<file path="src/rtl/mem_access_stage_pkg.sv">
// Shared MEM-stage definitions: memory opcodes, FSM states and opcode classification.
// Big-endian bit i of a W-bit bus maps to index [W-1-i] throughout.
package mem_access_stage_pkg;

  localparam logic [5:0] OP_LW  = 6'b100011;
  localparam logic [5:0] OP_LB  = 6'b100000;
  localparam logic [5:0] OP_LBU = 6'b100100;
  localparam logic [5:0] OP_SW  = 6'b101011;
  localparam logic [5:0] OP_SB  = 6'b101000;

  typedef enum logic [1:0] {
    IDLE = 2'd0,
    REQ  = 2'd1,
    RESP = 2'd2
  } state_t;

  function automatic logic is_mem_op(input logic [5:0] op);
    return (op == OP_LW) || (op == OP_LB) || (op == OP_LBU) ||
           (op == OP_SW) || (op == OP_SB);
  endfunction

endpackage

</file>
<file path="src/rtl/mem_access_stage_load_align.sv">
// Selects one byte lane of a loaded word and sign- or zero-extends it.
// Lane 0 is the most significant byte (big-endian).
module load_align (
  input  logic [31:0] rdata,
  input  logic [1:0]  lane,
  input  logic        is_signed,
  output logic [31:0] result
);

  logic [7:0] lane_byte;

  always_comb begin
    lane_byte = rdata[31:24];
    case (lane)
      2'd0:    lane_byte = rdata[31:24];
      2'd1:    lane_byte = rdata[23:16];
      2'd2:    lane_byte = rdata[15:8];
      default: lane_byte = rdata[7:0];
    endcase
    result = {{24{is_signed & lane_byte[7]}}, lane_byte};
  end

endmodule

</file>
<file path="src/rtl/mem_access_stage.sv">
// MEM pipeline stage: request/grant/response data-memory handshake for LW/LB/LBU/SW/SB,
// load byte alignment, writeback pulse, upstream stall and access timeout.
module mem_access_stage
  import mem_access_stage_pkg::*;
#(
  parameter int TIMEOUT_CYCLES = 64,
  parameter int CNT_W          = 7
) (
  input  logic        clock,
  input  logic        reset,
  input  logic        valid_mem,
  input  logic [31:0] insn,
  input  logic [31:0] alu_result,
  input  logic [31:0] store_data,
  output logic        stall,
  output logic [31:0] wb_data,
  output logic        wb_valid,
  output logic        mem_err,
  output logic        dmem_req,
  output logic        dmem_we,
  output logic [31:0] dmem_addr,
  output logic [3:0]  dmem_be,
  output logic [31:0] dmem_wdata,
  input  logic        dmem_gnt,
  input  logic        dmem_rvalid,
  input  logic [31:0] dmem_rdata
);

  state_t           state_q, state_d;
  logic [CNT_W-1:0] count_q;
  logic [5:0]       opcode;
  logic             is_mem, is_load_op, is_word_op, misaligned, start, timeout;
  logic             signed_q, word_q;
  logic [1:0]       lane_q;
  logic [31:0]      aligned;

  assign opcode     = insn[31:26];
  assign is_mem     = is_mem_op(opcode);
  assign is_load_op = (opcode == OP_LW) || (opcode == OP_LB) || (opcode == OP_LBU);
  assign is_word_op = (opcode == OP_LW) || (opcode == OP_SW);
  assign misaligned = is_word_op && (alu_result[1:0] != 2'b00);
  assign start      = valid_mem && is_mem && !misaligned;
  assign timeout    = (count_q == CNT_W'(TIMEOUT_CYCLES - 1));

  load_align u_load_align (
    .rdata     (dmem_rdata),
    .lane      (lane_q),
    .is_signed (signed_q),
    .result    (aligned)
  );

  // Stall is forced low during reset so every output reads zero while it is held.
  always_comb begin
    state_d  = state_q;
    stall    = 1'b0;
    dmem_req = 1'b0;
    case (state_q)
      IDLE: begin
        if (start) begin
          stall   = 1'b1;
          state_d = REQ;
        end
      end
      REQ: begin
        dmem_req = 1'b1;
        stall    = !(dmem_gnt && dmem_we);
        if (dmem_gnt)     state_d = dmem_we ? IDLE : RESP;
        else if (timeout) state_d = IDLE;
      end
      RESP: begin
        stall = !dmem_rvalid && !timeout;
        if (dmem_rvalid || timeout) state_d = IDLE;
      end
      default: state_d = IDLE;
    endcase
    if (reset) stall = 1'b0;
  end

  // Timeout counter restarts on every entry to REQ because IDLE always clears it.
  always_ff @(posedge clock or posedge reset) begin
    if (reset) begin
      state_q <= IDLE;
      count_q <= '0;
    end else begin
      state_q <= state_d;
      count_q <= (state_q == IDLE) ? '0 : count_q + 1'b1;
    end
  end

  always_ff @(posedge clock or posedge reset) begin
    if (reset) begin
      wb_data    <= '0;
      wb_valid   <= 1'b0;
      mem_err    <= 1'b0;
      dmem_we    <= 1'b0;
      dmem_addr  <= '0;
      dmem_be    <= '0;
      dmem_wdata <= '0;
      signed_q   <= 1'b0;
      word_q     <= 1'b0;
      lane_q     <= '0;
    end else begin
      wb_valid <= 1'b0;
      mem_err  <= 1'b0;
      case (state_q)
        IDLE: begin
          if (valid_mem) begin
            if (!is_mem) begin
              wb_data  <= alu_result;
              wb_valid <= 1'b1;
            end else if (misaligned) begin
              mem_err <= 1'b1;
              if (is_load_op) begin
                wb_valid <= 1'b1;
                wb_data  <= '0;
              end
            end else begin
              dmem_addr  <= {alu_result[31:2], 2'b00};
              dmem_we    <= !is_load_op;
              dmem_be    <= is_word_op ? 4'b1111 : (4'b1000 >> alu_result[1:0]);
              dmem_wdata <= is_word_op ? store_data : {4{store_data[7:0]}};
              signed_q   <= (opcode == OP_LB);
              word_q     <= is_word_op;
              lane_q     <= alu_result[1:0];
            end
          end
        end
        REQ: begin
          if (!dmem_gnt && timeout) begin
            mem_err <= 1'b1;
            if (!dmem_we) begin
              wb_valid <= 1'b1;
              wb_data  <= '0;
            end
          end
        end
        RESP: begin
          if (dmem_rvalid) begin
            wb_data  <= word_q ? dmem_rdata : aligned;
            wb_valid <= 1'b1;
          end else if (timeout) begin
            mem_err  <= 1'b1;
            wb_valid <= 1'b1;
            wb_data  <= '0;
          end
        end
        default: ;
      endcase
    end
  end

endmodule

</file>
<file path="config.mk">
export PLATFORM = ihp-sg13g2
export DESIGN_NAME = mem_access_stage
export DESIGN_NICKNAME = d
export VERILOG_FILES = /design/src/rtl/mem_access_stage_pkg.sv /design/src/rtl/mem_access_stage_load_align.sv /design/src/rtl/mem_access_stage.sv
export SDC_FILE = /design/constraint.sdc
export NUM_CORES = 1
export LEC_CHECK = 0
export BUFFER_PORTS_ARGS = -buffer_cell sg13g2_buf_2
export CAP_MARGIN = 10
export CORE_ASPECT_RATIO = 1.5
export CORE_UTILIZATION = 55
export DETAILED_ROUTE_END_ITERATION = 10
export PLACE_DENSITY = 0.9
export SYNTH_ARGS = -nofsm -noshare
export SYNTH_HDL_FRONTEND = slang
export SYNTH_SLANG_ARGS = --single-unit
</file>
<file path="constraint.sdc">
create_clock -name clock -period 6 [get_ports clock]
set_input_delay 0.6 -clock clock [delete_from_list [all_inputs] [get_ports clock]]
set_output_delay 0.6 -clock clock [all_outputs]
set_load 0.02 [all_outputs]
</file>
Word level (Yosys, flattened, before mapping)
Cells that the tools add are included.
{"block": "totals", "register_bits": 114, "wordCells": 99}
{"block": "op_classes", "addsub": 1, "eq_ne": 19, "shift": 1, "muxes": 39, "n_bitwise": 2, "n_reduce_logical": 25}
{"op": "$mux W32", "count": 10}
{"op": "$pmux W32 S3", "count": 1}
{"op": "$eq A6 B6 Y1 const B", "count": 5}
{"op": "$pmux W8 S3", "count": 1}
{"op": "$mux W1", "count": 16}
{"op": "$ne A3 B3 Y1 const B", "count": 4}
{"op": "$mux W2", "count": 5}
{"op": "$ne A2 B2 Y1 const B", "count": 5}
{"op": "$pmux W1 S3", "count": 3}
{"op": "$add A7 B1 Y7 const B", "count": 1}
{"op": "$eq A7 B6 Y1 const B", "count": 1}
{"op": "$mux W7", "count": 1}
{"op": "$reduce_and A7 Y1", "count": 1}
{"op": "$logic_and A1 B1 Y1", "count": 6}
{"op": "$logic_not A1 Y1", "count": 6}
{"op": "$logic_or A1 B1 Y1", "count": 6}
{"op": "$pmux W2 S3", "count": 1}
{"op": "$eq A2 B1 Y1 const B", "count": 2}
{"op": "$eq A2 B2 Y1 const B", "count": 2}
{"op": "$logic_not A2 Y1", "count": 2}
{"op": "$mux W4", "count": 1}
{"op": "$reduce_and A4 Y1", "count": 1}
{"op": "$shr A4 B2 Y4 const A", "count": 1}
{"op": "$reduce_and A3 Y1", "count": 1}
{"op": "other kinds (4)", "count": 4}

Longest topological paths before layout
Gate-level depths: netlist of run 1.
{"block": "logic_depth", "depth_word": 10, "mapped_depth": 9}

By module
From an unflattened synthesis of run 1, not the netlist that was laid out.
{"block": "unflattened", "cells_unflattened": 657, "area_unflattened_um2": 12076.6}
{"mod": "mem_access_stage", "instances": 1, "cells_per_inst": 623, "area_per_inst_um2": 11526.8, "seq_area_each_um2": 5584.7}
{"mod": "load_align", "instances": 1, "cells_per_inst": 34, "area_per_inst_um2": 549.8, "seq_area_each_um2": 0.0}

Worst setup path after synthesis of run 1
OpenSTA, ideal clock, no wires.
{"block": "synth_path", "kind": "input to output", "start": "input insn[28]", "end": "output stall", "arrival_ps": 1370, "t_required_ps": 5400, "slack_ps": 4030, "path_stages": 8, "n_path_buf": 3, "path_cell_list": "nand3b_1 > buf_2 > nor3_1 > nor4_1 > buf_2 > buf_8 > nor2_1 > a21oi_1"}
{"block": "synth_between", "elab_chain_len": 10}
{"item": "from (decl)", "line_no": "mem_access_stage.sv:12", "rtl": "input logic [31:0] insn,"}
{"item": "$eq A6 B6 Y1, on equally long branches", "line_no": "mem_access_stage_pkg.sv:18, mem_access_stage.sv:40"}
{"item": "$logic_or A1 B1 Y1 (3 in a row)", "line_no": "mem_access_stage_pkg.sv:18", "rtl": "return (op == OP_LW) || (op == OP_LB) || (op == OP_LBU) ||"}
{"item": "$logic_or A1 B1 Y1", "line_no": "mem_access_stage_pkg.sv:19", "rtl": "(op == OP_SW) || (op == OP_SB);"}
{"item": "$logic_and A1 B1 Y1", "line_no": "mem_access_stage.sv:42", "rtl": "assign start = valid_mem && is_mem && !misaligned;"}
{"item": "$logic_and A1 B1 Y1 *", "line_no": "mem_access_stage.sv:42"}
{"item": "$mux W1 *", "line_no": "mem_access_stage.sv:59", "rtl": "if (start) begin"}
{"item": "$pmux W1 S3 *", "line_no": "mem_access_stage.sv:57", "rtl": "case (state_q)"}
{"item": "$mux W1 *", "line_no": "mem_access_stage.sv:76", "rtl": "if (reset) stall = 1'b0;"}
{"item": "to (decl)", "line_no": "mem_access_stage.sv:15", "rtl": "output logic stall,"}
Mark *: on every way between the ends. The rest lies on a longest branch, timed or not.

Worst setup path in the final report of run 1
{"block": "layout_path", "start": "input insn[28]", "end": "register wb_data[17]"}
{"block": "layout_between", "elab_chain_len": 8}
{"item": "$eq A6 B6 Y1, on equally long branches", "line_no": "mem_access_stage_pkg.sv:18, mem_access_stage.sv:39, mem_access_stage.sv:40"}
{"item": "$logic_or A1 B1 Y1 (2 in a row)", "line_no": "mem_access_stage_pkg.sv:18, mem_access_stage.sv:39"}
{"item": "$logic_or A1 B1 Y1", "line_no": "mem_access_stage_pkg.sv:18"}
{"item": "$logic_or A1 B1 Y1", "line_no": "mem_access_stage_pkg.sv:19"}
{"item": "$mux W32", "line_no": "mem_access_stage.sv:108", "rtl": "if (!is_mem) begin"}
{"item": "$mux W32", "line_no": "mem_access_stage.sv:107", "rtl": "if (valid_mem) begin"}
{"item": "$pmux W32 S3", "line_no": "mem_access_stage.sv:105", "rtl": "case (state_q)"}
{"item": "to (signal assigned)", "line_no": "mem_access_stage.sv:109", "rtl": "wb_data <= alu_result;"}
{"item": "to (signal assigned)", "line_no": "mem_access_stage.sv:139", "rtl": "wb_data <= word_q ? dmem_rdata : aligned;"}
{"item": "to (decl)", "line_no": "mem_access_stage.sv:16", "rtl": "output logic [31:0] wb_data,"}
Parallel ways exist; a longest one is shown, timed or not. The select of a mux whose other input is x is not followed.
A chain may end at the register's enable or synchronous reset.

==> metrics.txt, run 1 <==
status=finished with violations; failing checks=max-fanout violations; TritonCTS Buffers=49; Max-Cap Viols=0; post-synthesis mux area share=18.1%; synth unique cells=32; max-fanout violation count=1; post-synthesis simple-gate area fraction=9.09%; final setup vio count=0; post-route cell area=0.0139 mm2; Total Wirelength=27900 um; num ports=238; Ant. Diodes=0; PwrDens=218 mW/mm2; DRT antenna net count=0; Core ar.=0.0188 mm2; top-area cell type share of the netlist area=52.6%; largest net degree at the start of global routing=17; crit path kind=input pin to register; complex-gate fraction of the synthesized area=13.0%; Mapped Area=0.0106 mm2; Post-DP HPWL=20300 um; CTS tree=built; Ys Warns=1; Final Skew=0.0118 ns; Post-CTS Setup Inserts=0; CTS Buffer Depth=3; post-synth top area cell=dfrbpq_1; Worst Setup End Kind=register; register area share after synthesis=52.6%; Final nets=923; main combinational cell family by area after synthesis=multiplexers; Root Buffer=buf_8; Seq cells post-synth=114; slew of the pin with the lowest slew margin=0.784 ns; Final min period=2.19 ns; Post-Synthesis Cells=519; GR Overflow Total=0; synth top area cells=dfrbpq_1, mux2_1, a21o_1; WP buf/inv=2; vias in the first global route=5087; leakage=0.440 uW; GRT Total Usage=12.2%; initial antenna violation count=0; CP max FO=8; syn_area_per_cell=20.5 um2; Placed Area=0.0123 mm2; xor and xnor area share after synthesis=0.683%; unrepaired setup endpoints after global routing=no; first-pass GRT wire length=40300 um; Vias/cell=6.44; VDD IR-drop max=3.49 mV; tap cells=0; fillcell total=711; CP top delay family=compound AO/OA/AOI/OAI gates; worst-path cell chain=buf_2 -> nand3b_1 -> nor3_1 -> a21oi_1 -> a221oi_1 -> buf_1 -> mux2_1; reg2reg end=wb_data[17]$_DFFE_PP0P_; f_max=456 MHz; Worst setup SP type=input pin; fin crit share=36.5%; IO buf count=209; Worst path depth=7; die height=205 um; end of the critical path=wb_data[17]$_DFFE_PP0P_; post-cts hold buffer count=0; count leader, synth=dfrbpq_1; top cells by instance count after synthesis=dfrbpq_1, mux2_1, a21o_1, nand2_1, a21oi_1; WP data required=6.23 ns; GP Congestion=0.613; reg2reg start=count_q[0]$_DFF_PP0_; TritonCTS Sinks=114; row count=44; share of cells above drive strength 1=32.5%; crit path launch=insn[28]; die width=148 um; Worst-path clk slew=0.02 ns; crit path DAT=2.42 ns; Pre-antenna DRT Iters=5; later-pin clock latency in the skew report=0.37 ns; Total Power=3030 uW; worst r2r path cells=6; DR iter-0 viols=384; H-Tree Depth=5; CP peak stage delay=0.66 ns; setup TNS=0 ns; per-cell routed wire length=34.8 um; post-CTS resize count=0; synthesis-to-finish area growth=30.7%; Slew HR=68.7%; Initial Utilization=56.6%; slowest cell on the critical path=a221oi_1; HP Class=register to register; max-slew violation count=0; prevailing post-synth register cell=dfrbpq_1; Residual DRC=0; final hold viol count=0; die area=0.0305 mm2; flop-to-flop setup slack=3.89 ns; via count=5164
worst min path at each step:
| stage | startpoint | depth (start not counted) | to | slack (ns) |
|---|---|---|---|---|
| floorplan | count_q[6]$_DFF_PP0_ | 2 | count_q[6]$_DFF_PP0_ | 0.28 |
| global placement | count_q[6]$_DFF_PP0_ | 2 | count_q[6]$_DFF_PP0_ | 0.29 |
| detailed placement | dmem_be[3]$_DFFE_PP0P_ | 2 | dmem_be[3]$_DFFE_PP0P_ | 0.30 |
| CTS | dmem_be[3]$_DFFE_PP0P_ | 2 | dmem_be[3]$_DFFE_PP0P_ | 0.31 |
| global route | dmem_wdata[4]$_DFFE_PP0P_ | 1 | dmem_wdata[4]$_DFFE_PP0P_ | 0.32 |
| finish | dmem_be[3]$_DFFE_PP0P_ | 2 | dmem_be[3]$_DFFE_PP0P_ | 0.30 |
routing by layer:
| layer | vias to the layer above | wire, um | track usage [%] |
|---|---|---|---|
| Metal5 | - | 26 | 0 |
| Metal4 | 3 | 1650 | 0.505 |
| Metal2 | 2436 | 14200 | 32.0 |
| Metal3 | 270 | 12000 | 17.7 |
| Metal1 | 2455 | - | - |
area by class of cell:
class / count / area [um2] / share of cell area (%)
flip-flops and latches: 114 / 5580 / 40.2
multi-input cells: 347 / 4350 / 31.3
repair buffers: 263 / 2290 / 16.5
clock buffers: 49 / 1500 / 10.8
clock inverters: 14 / 76.2 / 0.549
inverters: 13 / 70.8 / 0.510
tie cells: 2 / 14.5 / 0.105
cells in the final DEF, fill, tap and decap left out, types with 2 or more instances in the layout:
master and count:
a21o_1 63, a21oi_1 33, a221oi_1 8, a22oi_1 2, and2_1 2, buf_1 54
buf_16 16, buf_2 209, buf_8 33, dfrbpq_1 114, inv_1 27, mux2_1 103
nand2_1 36, nand2b_1 21, nand3_1 9, nor2_1 22, nor2b_1 14, nor3_1 2
nor4_1 2, o21ai_1 16, or2_1 2, tielo 2, xnor2_1 2, xor2_1 3
report_power, final:
part,switching [uW],internal [uW]
registers,77.1,1280
clock network,319,795
logic,298,264
registers in the layout (all words and copies together) (netlist names):
| signal | count |
|---|---|
| wb_data | 32 |
| word_q | 1 |
| state_q | 2 |
| mem_err | 1 |
| wb_valid | 1 |
| dmem_be | 4 |
| lane_q | 2 |
| count_q | 7 |
| dmem_we | 1 |
| signed_q | 1 |
| dmem_addr | 30 |
| dmem_wdata | 32 |
kinds of logic after synthesis:
group           after synthesis
compound gates              122
simple gates                115
flops                       114
mux                         105
buf+inv                      57
xor+xnor                      5
other cells                   1
per-stage QoR:
step | cells | hold WS, ns | utilization, % | worst slack [ns]
3_5_place_dp | 739 | 0.300 | 65.6 | 3.53
2_1_floorplan | 520 | 0.278 | - | 3.24
3_3_place_gp | 739 | 0.288 | 65.6 | 3.59
5_1_grt | 802 | 0.320 | 74.0 | 3.69
4_1_cts | 802 | 0.310 | 74.0 | 3.85
6_report | 802 | 0.305 | 74.0 | 3.81
worst min-delay path, cell delays in order (launching register included):
cell and delay (ns):
dfrbpq_1 0.17, inv_1 0.03, o21ai_1 0.06
Note: power is estimated with default switching activity, not from simulation.
==> run 2, diff against run 1 <==
--- a/config.mk
+++ b/config.mk
@@ -5,12 +5,13 @@
 export SDC_FILE = /design/constraint.sdc
 export NUM_CORES = 1
 export LEC_CHECK = 0
+export ABC_AREA = 1
 export BUFFER_PORTS_ARGS = -buffer_cell sg13g2_buf_2
 export CAP_MARGIN = 10
 export CORE_ASPECT_RATIO = 1.5
-export CORE_UTILIZATION = 55
+export CORE_UTILIZATION = 51
 export DETAILED_ROUTE_END_ITERATION = 10
-export PLACE_DENSITY = 0.9
+export PLACE_DENSITY = 0.84
 export SYNTH_ARGS = -nofsm -noshare
 export SYNTH_HDL_FRONTEND = slang
 export SYNTH_SLANG_ARGS = --single-unit
==> constraint.sdc (replaced) <==
create_clock -name clock -period 2.3 [get_ports clock]
set_input_delay 0.23 -clock clock [delete_from_list [all_inputs] [get_ports clock]]
set_output_delay 0.23 -clock clock [all_outputs]
set_load 0.02 [all_outputs]
==> run 2 against run 1 <==
The flow still finishes with violations (max-fanout violations). Setup slack got worse by 3.2 ns. Final cell count increased by 35%. Wire length decreased by 4.5%. Flip-flop and latch count unchanged. Die area increased by 8.7%. Clock power increased to 2.6 times the previous value. Design area increased by 3.3%. Critical path type is now register to register.
==> metrics.txt, run 2 <==
f_max=584 MHz; DR iter-0 viols=293; GP Congestion=0.598; syn_area_per_cell=14.1 um2; TritonCTS Buffers=49; largest net degree at the start of global routing=17; row count=47; WP data required=2.54 ns; Core ar.=0.0211 mm2; final setup vio count=0; CP dominant cell by count=nand2_1; prevailing post-synth register cell=dfrbpq_1; slew of the pin with the lowest slew margin=0.395 ns; crit path kind=register to register; Root Buffer=buf_8; max-fanout violation count=1; internal power=5630 uW; Pre-antenna DRT Iters=4; via count=5852; slowest cell on the critical path=nand4_1; fin crit share=74.5%; die area=0.0331 mm2; Worst-path clk slew=0.03 ns; unrepaired setup endpoints after global routing=no; Regs by FF count=dmem_wdata (32), wb_data (32), dmem_addr (30); post-synth top area cell=dfrbpq_1; CP max FO=8; Max-Cap Viols=0; vias in the first global route=5963; GR Overflow Total=0; Final nets=1200; first-pass GRT wire length=40400 um; CTS Buffer Depth=3; Final min period=1.71 ns; post-route cell area=0.0143 mm2; worst-path cell chain=nand2_1 -> nor3_2 -> nand4_1 -> a21oi_1 -> nand2_1 -> nor2b_2 -> buf_1 -> buf_1 -> nand2_1 -> nand2_1; Initial Utilization=51.7%; top cells by instance count after synthesis=nand2_1, dfrbpq_1, o21ai_1, inv_1, nand3_1; PwrDens=502 mW/mm2; fillcell total=1090; Final Skew=0.0151 ns; Comb pwr share=14.2%; synth unique cells=25; Ant. Diodes=0; GRT Total Usage=10.9%; synth top area cells=dfrbpq_1, nand2_1, o21ai_1; failing checks=max-fanout violations; Finished Layout Cells=1079; Total Wirelength=26600 um; VDD IR-drop max=15.1 mV; leakage=0.520 uW; share of cells above drive strength 1=24.9%; Final WS setup=0.587 ns; Mapped Area=0.0109 mm2; synthesis-to-finish area growth=31.2%; HP Class=input pin to register; most frequent cells in the layout=nand2_1, buf_2, dfrbpq_1; Placed Area=0.0128 mm2; tap cells=0; Ys Warns=1; CP peak stage delay=0.31 ns; initial antenna violation count=0; Switch Pwr=1560 uW; Clk network pwr share=40.0%; die height=214 um; setup TNS=0 ns; max-slew violation count=0; pre-CTS WS=0.578 ns; Worst Setup End Kind=register; per-cell routed wire length=24.7 um; Worst setup SP type=register; status=finished with violations; crit path DAT=1.95 ns; Seq cells post-synth=114; count leader, synth=nand2_1; DRT antenna net count=0; Post-DP HPWL=21700 um; CTS tree=built; die width=155 um; TritonCTS Sinks=114; register area share after synthesis=51.1%; Slew HR=84.2%; later-pin clock latency in the skew report=0.36 ns; H-Tree Depth=5; switching share of power=21.7%; Vias/cell=5.42; IO buf count=209; final hold viol count=0; post-cts hold buffer count=0; post-CTS resize count=0; top-area cell type share of the netlist area=51.1%; Post-CTS Setup Inserts=0; Post-Synthesis Cells=776; commonest non-fill, non-tap cell in the layout=nand2_1; final core utilization=67.8%; Sequential Power Share=45.8%; placed insts=1016; Residual DRC=0; num ports=238
## run 2: cells by family after synthesis
| family | count (synthesis) | synth area share, % |
|---|---|---|
| other | 1 | 0.0664 |
| flip-flops | 114 | 51.1 |
| AND/OR/NAND/NOR | 442 | 30.9 |
| buffers and inverters | 113 | 9.18 |
| AO/OA/AOI/OAI | 106 | 8.81 |
## run 2: worst max-delay path, delay by kind of cell, from the launching register on
kind | cells | cell delay [ns]
AND/OR/NAND/NOR | 7 | 0.83
buffers and inverters | 2 | 0.39
flip-flops | 1 | 0.20
AO/OA/AOI/OAI | 1 | 0.16
## run 2: power groups by stage
stage,registers (uW),clock network [uW],logic [uW]
2_1_floorplan,3490,0,382
5_1_grt,3320,3020,1120
6_report,3300,2880,1020
3_3_place_gp,3310,0,998
4_1_cts,3300,2900,1030
3_5_place_dp,3310,0,1020
## run 2: path summary, 6_finish.rpt
path / cells past startpoint / startpoint / slack, ns / end
setup / recovery: 10 / count_q[0]$_DFF_PP0_ / 0.59 / wb_data[10]$_DFFE_PP0P_
min in group asynchronous: 2 / reset / 0.12 / lane_q[1]$_DFFE_PP0P_
hold / removal: 3 / alu_result[23] / 0.05 / dmem_addr[23]$_DFFE_PP0P_
max in group asynchronous: 5 / reset / 1.44 / wb_data[3]$_DFFE_PP0P_
setup reg to reg: 10 / count_q[0]$_DFF_PP0_ / 0.59 / wb_data[10]$_DFFE_PP0P_
hold reg to reg: 2 / dmem_addr[22]$_DFFE_PP0P_ / 0.29 / dmem_addr[22]$_DFFE_PP0P_
## run 2: routing by layer
layer	vias up	routed length, um	GRT usage [%]
Metal5	-	17	0
Metal4	3	781	0
Metal3	161	11300	16.3
Metal2	2577	14500	28.8
Metal1	3111	-	-
## run 2: per-stage QoR
| stage | hold WS (ns) | total power [uW] |
|---|---|---|
| global route | 0.0303 | 7460 |
| floorplan | 0.258 | 3870 |
| global placement | 0.276 | 4300 |
| detailed placement | 0.280 | 4340 |
| CTS | 0.0180 | 7230 |
| finish | 0.0480 | 7200 |
## run 2: final cells by class
type	count	area, um2	area share [%]
flip-flops and latches	114	5580	38.9
multi-input cells	548	4340	30.2
repair buffers	288	2470	17.2
clock buffers	49	1500	10.5
inverters	64	356	2.48
clock inverters	14	76.2	0.531
tie cells	2	14.5	0.101
